[src/rtl/ahb_master.sv]
// AHB-Lite single-master front end: core load/store requests in, one address
// phase overlapped with one data phase, one response per request out.
module ahb_master (
   input  logic        clk,
   input  logic        reset,
   input  logic        req_valid,
   output logic        req_ready,
   input  logic [31:0] req_addr,
   input  logic        req_write,
   input  logic [2:0]  req_size,
   input  logic [3:0]  req_prot,
   input  logic        req_signed,
   input  logic [31:0] req_wdata,
   output logic        rsp_valid,
   output logic [31:0] rsp_rdata,
   output logic        rsp_err,
   output logic [31:0] haddr,
   output logic [1:0]  htrans,
   output logic        hwrite,
   output logic [2:0]  hsize,
   output logic [3:0]  hprot,
   output logic        is_signed,
   output logic [31:0] hwdata,
   input  logic [31:0] hr_data,
   input  logic        hready,
   input  logic        hresp
);

   typedef enum logic [1:0] {
      HTRANS_IDLE   = 2'b00,
      HTRANS_NONSEQ = 2'b10
   } htrans_e;

   logic        dp_valid_q,  dp_valid_d;
   logic        dp_fault_q,  dp_fault_d;
   logic        dp_write_q,  dp_write_d;
   logic [2:0]  dp_size_q,   dp_size_d;
   logic [1:0]  dp_lo_q,     dp_lo_d;
   logic        dp_signed_q, dp_signed_d;
   logic [31:0] dp_wdata_q,  dp_wdata_d;

   logic        legal;
   logic        cancel;
   logic        accept;
   logic [7:0]  rd_byte;
   logic [15:0] rd_half;
   htrans_e     htrans_e_w;

   always_comb begin
      legal = 1'b0;
      case (req_size)
         3'd0:    legal = 1'b1;
         3'd1:    legal = ~req_addr[0];
         3'd2:    legal = (req_addr[1:0] == 2'b00);
         default: legal = 1'b0;
      endcase
   end

   // First ERROR cycle: the pending address must not be issued.
   assign cancel    = dp_valid_q & hresp & ~hready;
   assign req_ready = hready & ~cancel;
   assign accept    = req_valid & req_ready;

   assign htrans_e_w = (req_valid && legal && !cancel) ? HTRANS_NONSEQ : HTRANS_IDLE;
   assign htrans     = htrans_e_w;
   assign haddr      = req_addr;
   assign hwrite     = req_write;
   assign hsize      = req_size;
   assign hprot      = req_prot;
   assign is_signed  = req_signed;

   always_comb begin
      dp_valid_d  = dp_valid_q;
      dp_fault_d  = dp_fault_q;
      dp_write_d  = dp_write_q;
      dp_size_d   = dp_size_q;
      dp_lo_d     = dp_lo_q;
      dp_signed_d = dp_signed_q;
      dp_wdata_d  = dp_wdata_q;
      if (hready) begin
         if (accept) begin
            dp_valid_d  = 1'b1;
            dp_fault_d  = ~legal;
            dp_write_d  = req_write;
            dp_size_d   = req_size;
            dp_lo_d     = req_addr[1:0];
            dp_signed_d = req_signed;
            dp_wdata_d  = req_wdata;
         end else begin
            dp_valid_d = 1'b0;
         end
      end
   end

   always_ff @(posedge clk) begin
      if (reset) dp_valid_q <= 1'b0;
      else       dp_valid_q <= dp_valid_d;
   end

   always_ff @(posedge clk) begin
      dp_fault_q  <= dp_fault_d;
      dp_write_q  <= dp_write_d;
      dp_size_q   <= dp_size_d;
      dp_lo_q     <= dp_lo_d;
      dp_signed_q <= dp_signed_d;
      dp_wdata_q  <= dp_wdata_d;
   end

   always_comb begin
      hwdata = '0;
      if (dp_valid_q && dp_write_q) begin
         case (dp_size_q)
            3'd0:    hwdata = {4{dp_wdata_q[7:0]}};
            3'd1:    hwdata = {2{dp_wdata_q[15:0]}};
            default: hwdata = dp_wdata_q;
         endcase
      end
   end

   assign rd_byte = hr_data[{dp_lo_q, 3'b000} +: 8];
   assign rd_half = hr_data[{dp_lo_q[1], 4'b0000} +: 16];

   assign rsp_valid = dp_valid_q & hready;
   assign rsp_err   = rsp_valid & (dp_fault_q | hresp);

   always_comb begin
      rsp_rdata = '0;
      if (rsp_valid && !dp_fault_q && !hresp && !dp_write_q) begin
         case (dp_size_q)
            3'd0:    rsp_rdata = {{24{dp_signed_q & rd_byte[7]}}, rd_byte};
            3'd1:    rsp_rdata = {{16{dp_signed_q & rd_half[15]}}, rd_half};
            default: rsp_rdata = hr_data;
         endcase
      end
   end

endmodule

[config.mk]
export PLATFORM = ihp-sg13g2
export DESIGN_NAME = ahb_master
export DESIGN_NICKNAME = d
export VERILOG_FILES = /design/src/rtl/ahb_master.sv
export SDC_FILE = /design/constraint.sdc
export NUM_CORES = 1
export LEC_CHECK = 0
export BUFFER_PORTS_ARGS = -buffer_cell sg13g2_buf_2
export CAP_MARGIN = 20
export CELL_PAD_IN_SITES_DETAIL_PLACEMENT = 0
export CELL_PAD_IN_SITES_GLOBAL_PLACEMENT = 1
export CORE_MARGIN = 20
export CORE_UTILIZATION = 35
export DETAILED_ROUTE_END_ITERATION = 7
export GPL_TIMING_DRIVEN = 0
export HOLD_SLACK_MARGIN = 0.08
export PLACE_DENSITY = 0.85
export SETUP_SLACK_MARGIN = 0.02
export SKIP_LAST_GASP = 1
export SLEW_MARGIN = 10
export SYNTH_ARGS = -nofsm -noshare
export SYNTH_HDL_FRONTEND = slang
export SYNTH_SLANG_ARGS = --single-unit
[constraint.sdc]
create_clock -name clk -period 3.6 [get_ports clk]
set_clock_uncertainty 0.1 [all_clocks]
set_input_delay 0.54 -clock clk [delete_from_list [all_inputs] [get_ports clk]]
set_output_delay 0.54 -clock clk [all_outputs]
set_load 0.03 [all_outputs]
==> results of run 1 <==
==> flip-flops by register name (all words and copies together) (netlist names) <==
name / flops
dp_wdata_q: 32
dp_size_q: 3
dp_lo_q: 2
dp_fault_q: 1
dp_signed_q: 1
dp_valid_q: 1
dp_write_q: 1
==> critical path, cell delays in order, from the launching register on <==
cell and delay [ns]:
sg13g2_dfrbpq_1 0.20, sg13g2_or2_1 0.10, sg13g2_buf_2 0.09, sg13g2_buf_1 0.19
sg13g2_buf_2 0.16, sg13g2_buf_1 0.25, sg13g2_buf_2 0.16, sg13g2_buf_1 0.17
sg13g2_nand2_1 0.10, sg13g2_a21oi_1 0.12, sg13g2_buf_2 0.15
==> path summary, 6_finish.rpt <==
kind,start,endpoint,slack (ns),cells past startpoint
setup reg to reg,dp_size_q[0]$_DFFE_PP_,dp_size_q[0]$_DFFE_PP_,2.41,5
hold reg to reg,dp_fault_q$_DFFE_PP_,dp_fault_q$_DFFE_PP_,0.19,2
setup / recovery,dp_size_q[1]$_DFFE_PP_,hwdata[22],1.05,10
hold / removal,dp_fault_q$_DFFE_PP_,dp_fault_q$_DFFE_PP_,0.19,2
==> placed cells by master, fill, tap and decap left out <==
cell             Yosys  routed
sg13g2_buf_2         8     192
sg13g2_buf_1        56      77
sg13g2_nand2_1      60      60
sg13g2_mux2_1       58      58
sg13g2_dfrbpq_1     41      41
sg13g2_tiehi         1      41
sg13g2_o21ai_1      26      26
sg13g2_a21oi_1      26      26
sg13g2_nor2_1       19      19
sg13g2_and2_1       16      16
sg13g2_buf_4         3      12
sg13g2_nand2_2      11      11
sg13g2_inv_1         2       9
sg13g2_nor3_1        8       8
sg13g2_or3_1         7       7
sg13g2_nand2b_1      6       6
sg13g2_a221oi_1      6       6
sg13g2_or2_1         3       3
sg13g2_a22oi_1       3       3
sg13g2_nand4_1       2       2
sg13g2_and3_1        2       2
sg13g2_nor2b_1       2       2
sg13g2_a21oi_2       1       1
sg13g2_nor3_2        1       1
sg13g2_nor4_2        1       1
sg13g2_buf_16        1       1
sg13g2_or3_2         1       1
sg13g2_nand3b_1      1       1
sg13g2_tielo         1       1
==> power by group <==
| group | switching, mW | total, mW | internal, mW |
|---|---|---|---|
| logic | 0.179 | 0.336 | 0.156 |
| clock network | 0.112 | 0.210 | 0.0978 |
| registers | 0.0332 | 0.718 | 0.685 |
| total | 0.324 | 1.26 | 0.939 |
==> per-layer routing <==
layer,part of all wire,routed length [µm],vias up,track usage
Metal1,-,-,1735,-
Metal4,0.026,481,8,0
Metal5,0.0029,53,-,0
Metal2,0.52,9510,1453,0.221
Metal3,0.45,8170,93,0.139
==> kinds of logic (layout without fill, tap and decap cells) <==
family / count (synthesis) / count (layout) / share of synthesized area
and+or+nand+nor: 140 / 140 / 0.221
buffers and inverters: 70 / 291 / 0.106
AOI/OAI and AO/OA: 62 / 62 / 0.111
muxes: 58 / 58 / 0.192
DFF: 41 / 41 / 0.367
other: 2 / 42 / 0.00265
==> metrics by stage <==
step	util	cell area, µm²	cells	power (mW)	hold slack [ns]
2_1_floorplan	-	5760	413	0.933	0.161
3_3_place_gp	0.492	7430	597	1.04	0.172
3_5_place_dp	0.502	7580	618	1.06	0.181
4_1_cts	0.514	7750	634	1.27	0.193
5_1_grt	0.514	7750	634	1.32	0.222
6_report	0.514	7750	634	1.26	0.189
==> cell type report <==
class | count | area, µm²
flip-flops and latches | 41 | 2010
tie cells | 42 | 305
fillers | 927 | 7340
plain buffers | 68 | 568
clock inverters | 7 | 38.1
multi-input cells | 260 | 2870
inverters | 2 | 10.9
clock buffers | 9 | 131
repair buffers | 205 | 1820
==> metrics.sh, run 1 <==
NETLIST-CELL-TYPE-COUNT=29
FINAL_SETUP_VIOLATIONS=0
MOST_FREQUENT_CELLS_AFTER_SYNTHESIS='sg13g2_nand2_1 (60), sg13g2_mux2_1 (58), sg13g2_buf_1 (56), sg13g2_dfrbpq_1 (41)'
AVGVIACOUNTPERCELL=5.19
ACHIEVABLE-FREQUENCY_MHz=392
GP_ROUTABILITY_CONGESTION=0.547
MAPPEDNETLISTAREA_MM2=0.00547
CRIT_ARRIVAL_NS=1.91
PLACEABLE_CORE_AREA_MM2=0.0151
HOLD_PATH_CLASS='flip-flop to flip-flop'
CTS_MAX_PATH_BUFFERS=2
DRC=0
TIMING_WORST_SLEW_PIN_VALUE_NS=0.347
POST_LAYOUT_NETS=739
CLK_TRANSITION_REPORTED_PATHS_NS=0.04
SYNTH.AVG_CELL_AREA_UM2=14.7
TRITONCTS_BUFFER_COUNT=9
SETUP.WORST_PATH.START_CLASS='flip-flop'
POST_ROUTE_CELLS_DRIVE_ABOVE_1_SHARE=0.347
POST-SYNTH-TOP-COUNT-CELL='sg13g2_nand2_1'
AREA_OVERHEAD_OF_THE_LAYOUT_RELATIVE_TO_SYNTHESIS_PCT=41.7
CTS_TREE='built'
MAXIMUM_FANOUT_ALONG_THE_WORST_PATH=8
IOS=220
CTS.ROOT.BUFFER_CELL='sg13g2_buf_4'
IO_BUFFERS=184
CLOCK_SINKS=41
GRT_PASS1_WL_UM=26000
SYNTH_TOP_CELL_BY_AREA='sg13g2_dfrbpq_1'
SYNTH_CELLS=373
GRT_PASS1_VIAS=3437
NUM_ROWS=32
DIEHEIGHT_UM=165
DIODE_INSERTION_COUNT_FOR_ANTENNA_REPAIR=0
CRITPATHCAPTURETYPE='output pin'
PLACE_HPWL_UM=15700
TIMING.FINAL.WS_SETUP_NS=1.05
PERIOD_SHARE=0.709
SETUP_REPAIR_AFTER_GLOBAL_ROUTING_MISSED_ITS_MARGIN='false'
START_UTIL=0.362
OVERFLOW=0
REPORT.FINAL.HOLD_VIOL_COUNT=0
YOSYS_WARNINGS=1
FIN_CRIT_NS=2.55
SLEW_HEADROOM=0.862
DETAIL_ROUTE.WIRELENGTH_UM=18200
FLOORPLAN.DIE_AREA_MM2=0.0272
CRITICALPATHCATEGORY='flip-flop to output pin'
DRTANTENNAVIOLNETS=0
VDD.IR_DROP.WORST_uV=3130
CTS-HOLD-FIX-BUFFERS=0
CELLPOWERDENSITY_mW_PER_MM2=163
SYNTH-SEQ-CELLS=41
CHIPWIDTH_UM=165
POST-SYNTH-TOP-AREA-FRACTION=0.367
SEQ_AREA_FRAC_SYNTH=0.367
CRITICAL_PATH_REQUIRED_NS=2.96
H-TREE-DEPTH=3
CELLLEAKAGEPOWER_nW=503
GR-USAGE-ALL-LAYERS=0.0878
DETAILROUTE.VIA_COUNT=3289
TAP_CELL_INSTANCE_COUNT=0
SYNTH_TOP_CELLS_BY_AREA='sg13g2_dfrbpq_1 (37%), sg13g2_mux2_1 (19%), sg13g2_nand2_1 (8.0%)'
GRT_MAX_DEGREE=9
DRT-INITIAL-DRC-COUNT=186
FANOUT_VIOLATIONS=0
DRV_SLEW=0
WL_PER_CELL_UM=28.7
STATUS='finished, final reports clean'
ANTENNA_FOUND_INITIAL=0
MAXCAPVIOLCOUNT=0
CTS_REPAIR_RESIZES=0
WORST_SKEW_PAIR.LATE_LATENCY_NS=0.23
NUMBER_OF_ITERATIONS_IN_THE_FIRST_DETAILED_ROUTING_PASS=6
TNS_NS=0
PRECTSSETUPSLACK_NS=1.09
POST-CTS-SETUP-BUFFERS=0
SYNTH-MAIN-FF-CELL='sg13g2_dfrbpq_1'
Note: power is estimated with default switching activity, not from simulation.
==> run 2, diff against run 1 <==
--- a/config.mk
+++ b/config.mk
@@ -10,11 +10,11 @@
 export CELL_PAD_IN_SITES_DETAIL_PLACEMENT = 0
 export CELL_PAD_IN_SITES_GLOBAL_PLACEMENT = 1
 export CORE_MARGIN = 20
-export CORE_UTILIZATION = 35
+export CORE_UTILIZATION = 29
 export DETAILED_ROUTE_END_ITERATION = 7
 export GPL_TIMING_DRIVEN = 0
 export HOLD_SLACK_MARGIN = 0.08
-export PLACE_DENSITY = 0.85
+export PLACE_DENSITY = 0.75
 export SETUP_SLACK_MARGIN = 0.02
 export SKIP_LAST_GASP = 1
 export SLEW_MARGIN = 10
==> constraint.sdc (replaced) <==
create_clock -name clk -period 2.14 [get_ports clk]
set_clock_uncertainty 0.1 [all_clocks]
set_input_delay 0.321 -clock clk [delete_from_list [all_inputs] [get_ports clk]]
set_output_delay 0.321 -clock clk [all_outputs]
set_load 0.03 [all_outputs]
==> metrics.sh, run 2 (same netlist as run 1, synthesis figures left out) <==
STATUS='finished, final reports clean'
DPL_CELL_AREA_MM2=0.00758  # unchanged
LAYOUT.CELL_AREA.NON_FILLER_MM2=0.00781  # +0.70%
DETAILROUTE.VIA_COUNT=3292  # +0.091%
WL_PER_CELL_UM=29.5  # +2.7%
H-TREE-DEPTH=3  # unchanged
CRITPATHCAPTURETYPE='output pin'
CTS.ROOT.BUFFER_CELL='sg13g2_buf_4'
FIN_CRIT_NS=1.98
TRITONCTS_BUFFER_COUNT=9  # unchanged
GP_ROUTABILITY_CONGESTION=0.542  # -0.79%
PRECTSSETUPSLACK_NS=0.0154  # -1.08 ns
CTS_MAX_PATH_BUFFERS=2  # unchanged
CRITICALPATHCATEGORY='flip-flop to output pin'
LARGEST_REGISTER_FF_COUNT=32  # unchanged
LARGEST-REGISTER='dp_wdata_q'
POST_ROUTE_CELLS_DRIVE_ABOVE_1_SHARE=0.356  # +0.00935
POWER.CLOCK.FRACTION=0.162  # -0.004
DRC=0  # unchanged
NUMBER_OF_ITERATIONS_IN_THE_FIRST_DETAILED_ROUTING_PASS=4  # -2
NETSWITCHINGPOWER_mW=0.535  # +65%
PLACEABLE_CORE_AREA_MM2=0.0181  # +20%
FLOORPLAN.DIE_AREA_MM2=0.0315  # +15%
TIMING_WORST_SLEW_PIN_VALUE_NS=0.269  # -0.0777 ns
COMBINATIONALPOWERSHARE=0.268  # +0.002
REG2REGPATHDEPTH=5  # unchanged
CTS_TREE='built'
CLOCK_SINKS=41  # unchanged
AVGVIACOUNTPERCELL=5.17  # -0.38%
ANTENNA_FOUND_INITIAL=0  # unchanged
CELLLEAKAGEPOWER_nW=678  # +35%
TIMING.CRITICAL_PATH.SLOWEST_STAGE_CELL='sg13g2_mux2_1'
PLACE_HPWL_UM=16300  # +4.0%
CRIT_ARRIVAL_NS=1.56  # -0.35 ns
GRT_PASS1_VIAS=3400  # -1.1%
SETUP.WORST_PATH.START_CLASS='flip-flop'
SETUP_REPAIR_AFTER_GLOBAL_ROUTING_MISSED_ITS_MARGIN='false'
FANOUT_VIOLATIONS=0  # unchanged
FINAL_SETUP_VIOLATIONS=0  # unchanged
DRTANTENNAVIOLNETS=0  # unchanged
SLEW_HEADROOM=0.893  # +0.0310
IOS=220  # unchanged
MAXCAPVIOLCOUNT=0  # unchanged
TIMING.FINAL.WS_SETUP_NS=0.159  # -0.890 ns
WORST_PATH_MOST_REPEATED_CELL='sg13g2_buf_2'
GRT_PASS1_WL_UM=26500  # +2.0%
GR-USAGE-ALL-LAYERS=0.0777  # -0.0101
LAYOUT.CELLS.MOST_COMMON_LIST='sg13g2_buf_2 (197), sg13g2_buf_1 (72), sg13g2_nand2_1 (60)'
POST_LAYOUT_NETS=742  # +0.41%
CLK_TRANSITION_REPORTED_PATHS_NS=0.05  # about the same
DIEHEIGHT_UM=177  # +7.5%
WORST_SKEW_PAIR.LATE_LATENCY_NS=0.22  # about the same
SHARE_SEQ_OF_TOTAL_POWER=0.570  # +0.002
COMMONEST_NON_FILL_NON_TAP_CELL_IN_THE_LAYOUT='sg13g2_buf_2'
OVERFLOW=0  # unchanged
TIMING.CRITICAL_PATH.CELLS='buf_2 > buf_2 > nand2b_1 > buf_2 > buf_4 > buf_2 > mux2_1 > o21ai_1 > a21oi_1 > buf_2'
NUM_ROWS=35  # +9.4%
VDD.IR_DROP.WORST_uV=3130  # +0.21%
CRITICAL_PATH_REQUIRED_NS=1.72  # -1.24 ns
GRT_MAX_DEGREE=9  # unchanged
DETAIL_ROUTE.WIRELENGTH_UM=18800  # +3.2%
CELLPOWERDENSITY_mW_PER_MM2=272  # +67%
ACHIEVABLE-FREQUENCY_MHz=505
TNS_NS=0  # unchanged
REPORT.FINAL.HOLD_VIOL_COUNT=0  # unchanged
MAXIMUM_FANOUT_ALONG_THE_WORST_PATH=8  # unchanged
TAP_CELL_INSTANCE_COUNT=0  # unchanged
PERIOD_SHARE=0.926
P_SW_FRAC=0.252  # -0.00450
HOLD_PATH_CLASS='primary input to flip-flop'
AREA_OVERHEAD_OF_THE_LAYOUT_RELATIVE_TO_SYNTHESIS_PCT=42.7
DIODE_INSERTION_COUNT_FOR_ANTENNA_REPAIR=0  # unchanged
P_INT_mW=1.59  # +69%
DRT-INITIAL-DRC-COUNT=148  # -20%
START_UTIL=0.302  # -0.0601
CHIPWIDTH_UM=177  # +7.5%
DRV_SLEW=0  # unchanged
IO_BUFFERS=184  # unchanged
HOLD_DEPTH=2  # unchanged
CP_SLOWEST_STAGE_DELAY_NS=0.18  # -0.07 ns
LARGESTREGISTERS='dp_wdata_q: 32 flops, dp_size_q: 3 flops, dp_lo_q: 2 flops'
-- run 2: layout make-up --
class	instances	area, µm²
repair buffers	208	1880
flip-flops and latches	41	2010
clock buffers	9	131
fillers	1211	10300
multi-input cells	260	2870
inverters	2	10.9
tie cells	42	305
clock inverters	7	38.1
plain buffers	68	568
-- run 2: repair_timing --
item	CTS	global route
hold buffers	0	1
pin swaps	1	1
hold endpoints to repair	0	1
resized for setup	5	4
endpoints found under the setup margin	19	23
setup buffers	1	1
-- run 2: final timing paths --
check                                                 to  slack [ns]              startpoint
worst min register to register      dp_fault_q$_DFFE_PP_        0.19    dp_fault_q$_DFFE_PP_
worst min-delay path            dp_wdata_q[27]$_DFFE_PP_        0.18           req_wdata[27]
worst max register to register    dp_size_q[0]$_DFFE_PP_        1.01  dp_size_q[0]$_DFFE_PP_
worst max-delay path                        rsp_rdata[3]        0.16  dp_size_q[0]$_DFFE_PP_
-- run 2: metal layers --
layer / vias to the layer above / wire length [µm] / global-route usage
Metal1: 1739 / - / -
Metal2: 1466 / 10500 / 0.208
Metal3: 87 / 7710 / 0.114
Metal4: 0 / 624 / 0
Metal5: - / 0 / 0
-- run 2: critical path: cells and delay by family, from the launching register on --
family | cells | cell delay [ns]
simple gates | 1 | 0.09
compound gates | 2 | 0.17
mux | 1 | 0.18
buf+inv | 6 | 0.71
flops | 1 | 0.17
-- run 2: per-stage QoR --
| stage | hold slack [ns] | total power, mW | utilization | instances |
|---|---|---|---|---|
| floorplan | 0.161 | 1.57 | - | 413 |
| global placement | 0.169 | 1.76 | 0.411 | 597 |
| detailed placement | 0.181 | 1.78 | 0.419 | 618 |
| CTS | 0.0944 | 2.13 | 0.429 | 635 |
| global route | 0.165 | 2.23 | 0.431 | 637 |
| finish | 0.184 | 2.12 | 0.431 | 637 |
-- run 2: power groups by stage --
| stage | logic [mW] | clock network [mW] | registers (mW) |
|---|---|---|---|
| finish | 0.568 | 0.344 | 1.21 |
| global route | 0.622 | 0.386 | 1.22 |
| CTS | 0.566 | 0.354 | 1.21 |
| detailed placement | 0.562 | 0 | 1.22 |
| global placement | 0.538 | 0 | 1.22 |
| floorplan | 0.370 | 0 | 1.20 |
==> run 3, diff against run 2 <==
==> constraint.sdc (replaced) <==
create_clock -name clk -period 2.14 [get_ports clk]
set_clock_uncertainty 0.1 [all_clocks]
set_input_delay 0.321 -clock clk [delete_from_list [all_inputs] [get_ports clk]]
set_output_delay 0.321 -clock clk [all_outputs]
set_load 0.02 [all_outputs]
==> metrics.sh, run 3 (same netlist as run 1, synthesis figures left out) <==
NUM_ROWS=35  # unchanged
GRT_PASS1_WL_UM=26500  # unchanged
CLOCK_SINKS=41  # unchanged
PLACE_HPWL_UM=16300  # unchanged
CRITICALPATHCATEGORY='flip-flop to output pin'
WORST_SKEW_PAIR.LATE_LATENCY_NS=0.22  # about the same
START_UTIL=0.302  # unchanged
ROUTED_WIRE_LENGTH_ON_METAL4_UM=438  # -30%
TIMING.CRITICAL_PATH.CELLS='or2_1 > buf_2 > buf_2 > buf_2 > buf_2 > buf_2 > buf_2 > nor2_1 > nor3_1 > buf_2'
CRITPATHCAPTURETYPE='output pin'
MAXIMUM_FANOUT_ALONG_THE_WORST_PATH=8  # unchanged
OVERFLOW=0  # unchanged
CRITICAL_PATH_REQUIRED_NS=1.72  # about the same
DIODE_INSERTION_COUNT_FOR_ANTENNA_REPAIR=0  # unchanged
PERIOD_SHARE=0.938  # +0.0123
FIN_CRIT_NS=2.01  # +0.0264 ns
POST_ROUTE_CELLS_DRIVE_ABOVE_1_SHARE=0.356  # unchanged
GRT_MAX_DEGREE=9  # unchanged
SETUP.WORST_PATH.START_CLASS='flip-flop'
SLEW_HEADROOM=0.892  # about the same
DRTANTENNAVIOLNETS=0  # unchanged
LARGEST_REGISTER_FF_COUNT=32  # unchanged
LARGESTREGISTERS='dp_wdata_q: 32 flops, dp_size_q: 3 flops, dp_lo_q: 2 flops'
FINAL_SETUP_VIOLATIONS=0  # unchanged
CP_SLOWEST_STAGE_DELAY_NS=0.20  # +0.02 ns
DETAIL_ROUTE.WIRELENGTH_UM=18800  # +0.21%
STATUS='finished, final reports clean'
CELLLEAKAGEPOWER_nW=677  # about the same
H-TREE-DEPTH=3  # unchanged
CRIT_ARRIVAL_NS=1.59  # +0.03 ns
CTS_TREE='built'
N_FILL_CELL=1213  # +0.17%
HOLD-WORST-SLACK_NS=0.186  # +0.00213 ns
WL_METAL3_UM=7800  # +1.2%
AREA_OVERHEAD_OF_THE_LAYOUT_RELATIVE_TO_SYNTHESIS_PCT=42.6  # about the same
IO_BUFFERS=184  # unchanged
FIN_UTIL=0.431  # about the same
PLACEABLE_CORE_AREA_MM2=0.0181  # unchanged
AVGVIACOUNTPERCELL=5.20  # +0.70%
CELLPOWERDENSITY_mW_PER_MM2=269  # -1.2%
TIMING.CRITICAL_PATH.SLOWEST_STAGE_CELL='sg13g2_dfrbpq_1'
TNS_NS=0  # unchanged
WORST_SETUP_PATH_STARTPOINT='dp_size_q[1]$_DFFE_PP_'
WL_PER_CELL_UM=29.6  # +0.21%
IOS=220  # unchanged
CTS.ROOT.BUFFER_CELL='sg13g2_buf_4'
DRV_SLEW=0  # unchanged
CTS_MAX_PATH_BUFFERS=2  # unchanged
GR-USAGE-ALL-LAYERS=0.0777  # unchanged
HOLD_PATH_CLASS='primary input to flip-flop'
DIEHEIGHT_UM=177  # unchanged
GP_ROUTABILITY_CONGESTION=0.542  # unchanged
ACHIEVABLE-FREQUENCY_MHz=498  # -1.3%
WORST_PATH_MOST_REPEATED_CELL='sg13g2_buf_2'
FLOORPLAN.DIE_AREA_MM2=0.0315  # unchanged
REPORT.FINAL.HOLD_VIOL_COUNT=0  # unchanged
LARGEST-REGISTER='dp_wdata_q'
MAXCAPVIOLCOUNT=0  # unchanged
POST_LAYOUT_NETS=742  # unchanged
DRC=0  # unchanged
CLK_TRANSITION_REPORTED_PATHS_NS=0.04  # about the same
FANOUT_VIOLATIONS=0  # unchanged
TRITONCTS_BUFFER_COUNT=9  # unchanged
LAYOUT.CELLS.MOST_COMMON_LIST='sg13g2_buf_2 (198), sg13g2_buf_1 (72), sg13g2_nand2_1 (60)'
VDD.IR_DROP.WORST_uV=3080  # -1.6%
NUMBER_OF_ITERATIONS_IN_THE_FIRST_DETAILED_ROUTING_PASS=6  # +2
DRT-INITIAL-DRC-COUNT=125  # -16%
TIMING_WORST_SLEW_PIN_VALUE_NS=0.270  # +0.000966 ns
COMMONEST_NON_FILL_NON_TAP_CELL_IN_THE_LAYOUT='sg13g2_buf_2'
ANTENNA_FOUND_INITIAL=0  # unchanged
DETAILROUTE.VIA_COUNT=3315  # +0.70%
HOLD_PATH.STARTPOINT='req_wdata[5]'
ROUTE.LAYER.METAL2.WL_UM=10600  # +1.3%
R2R-START='dp_size_q[0]$_DFFE_PP_'
SETUP_REPAIR_AFTER_GLOBAL_ROUTING_MISSED_ITS_MARGIN='true'
TAP_CELL_INSTANCE_COUNT=0  # unchanged
CHIPWIDTH_UM=177  # unchanged
GRT_PASS1_VIAS=3400  # unchanged
## run 3: path summary, 6_finish.rpt
check | to | slack [ns] | cells past startpoint
setup / recovery | hwdata[30] | 0.13 | 10
setup reg to reg | dp_size_q[0]$_DFFE_PP_ | 1.00 | 5
hold reg to reg | dp_fault_q$_DFFE_PP_ | 0.19 | 2
hold / removal | dp_wdata_q[5]$_DFFE_PP_ | 0.19 | 2
## run 3: what timing repair did
item	CTS	global route
setup buffers	1	1
pin swaps	1	1
gates cloned	0	0
hold buffers	0	1
endpoints found under the hold margin	0	1
resized for setup	5	3
endpoints found under the setup margin	18	23
## run 3: area by class of cell
type	instances	area, µm²	share of cell area
Multi-Input combinational cell	260	2870	0.368
Sequential cell	41	2010	0.257
Timing Repair Buffer	208	1870	0.240
Buffer	68	568	0.0728
Tie cell	42	305	0.0391
Clock buffer	9	131	0.0167
Clock inverter	7	38.1	0.00488
Inverter	2	10.9	0.00140
## run 3: where the power goes
part | internal [mW] | switching [mW]
clock network | 0.164 | 0.178
registers | 1.15 | 0.0559
logic | 0.267 | 0.277
total | 1.58 | 0.511
## run 3: worst max-delay path: cells and delay by family (launching register included)
family | cells | cell delay (ns)
buffers and inverters | 7 | 0.88
AND/OR/NAND/NOR | 3 | 0.29
flip-flops | 1 | 0.20
## run 3: metal layers
metal	vias to the layer above	global-route usage	share of wire
Metal3	67	0.114	0.41
Metal2	1509	0.208	0.56
Metal1	1739	-	-
Metal5	-	0	0
Metal4	0	0	0.023
## run 3: through the flow
step | power, mW | cells | instance area [µm²] | worst slack, ns
floorplan | 1.54 | 413 | 5760 | 0.672
detailed placement | 1.76 | 618 | 7580 | 0.0310
finish | 2.10 | 637 | 7800 | 0.133
global route | 2.20 | 637 | 7800 | -0.00611
global placement | 1.73 | 597 | 7430 | 0.337
CTS | 2.10 | 635 | 7770 | 0.0558
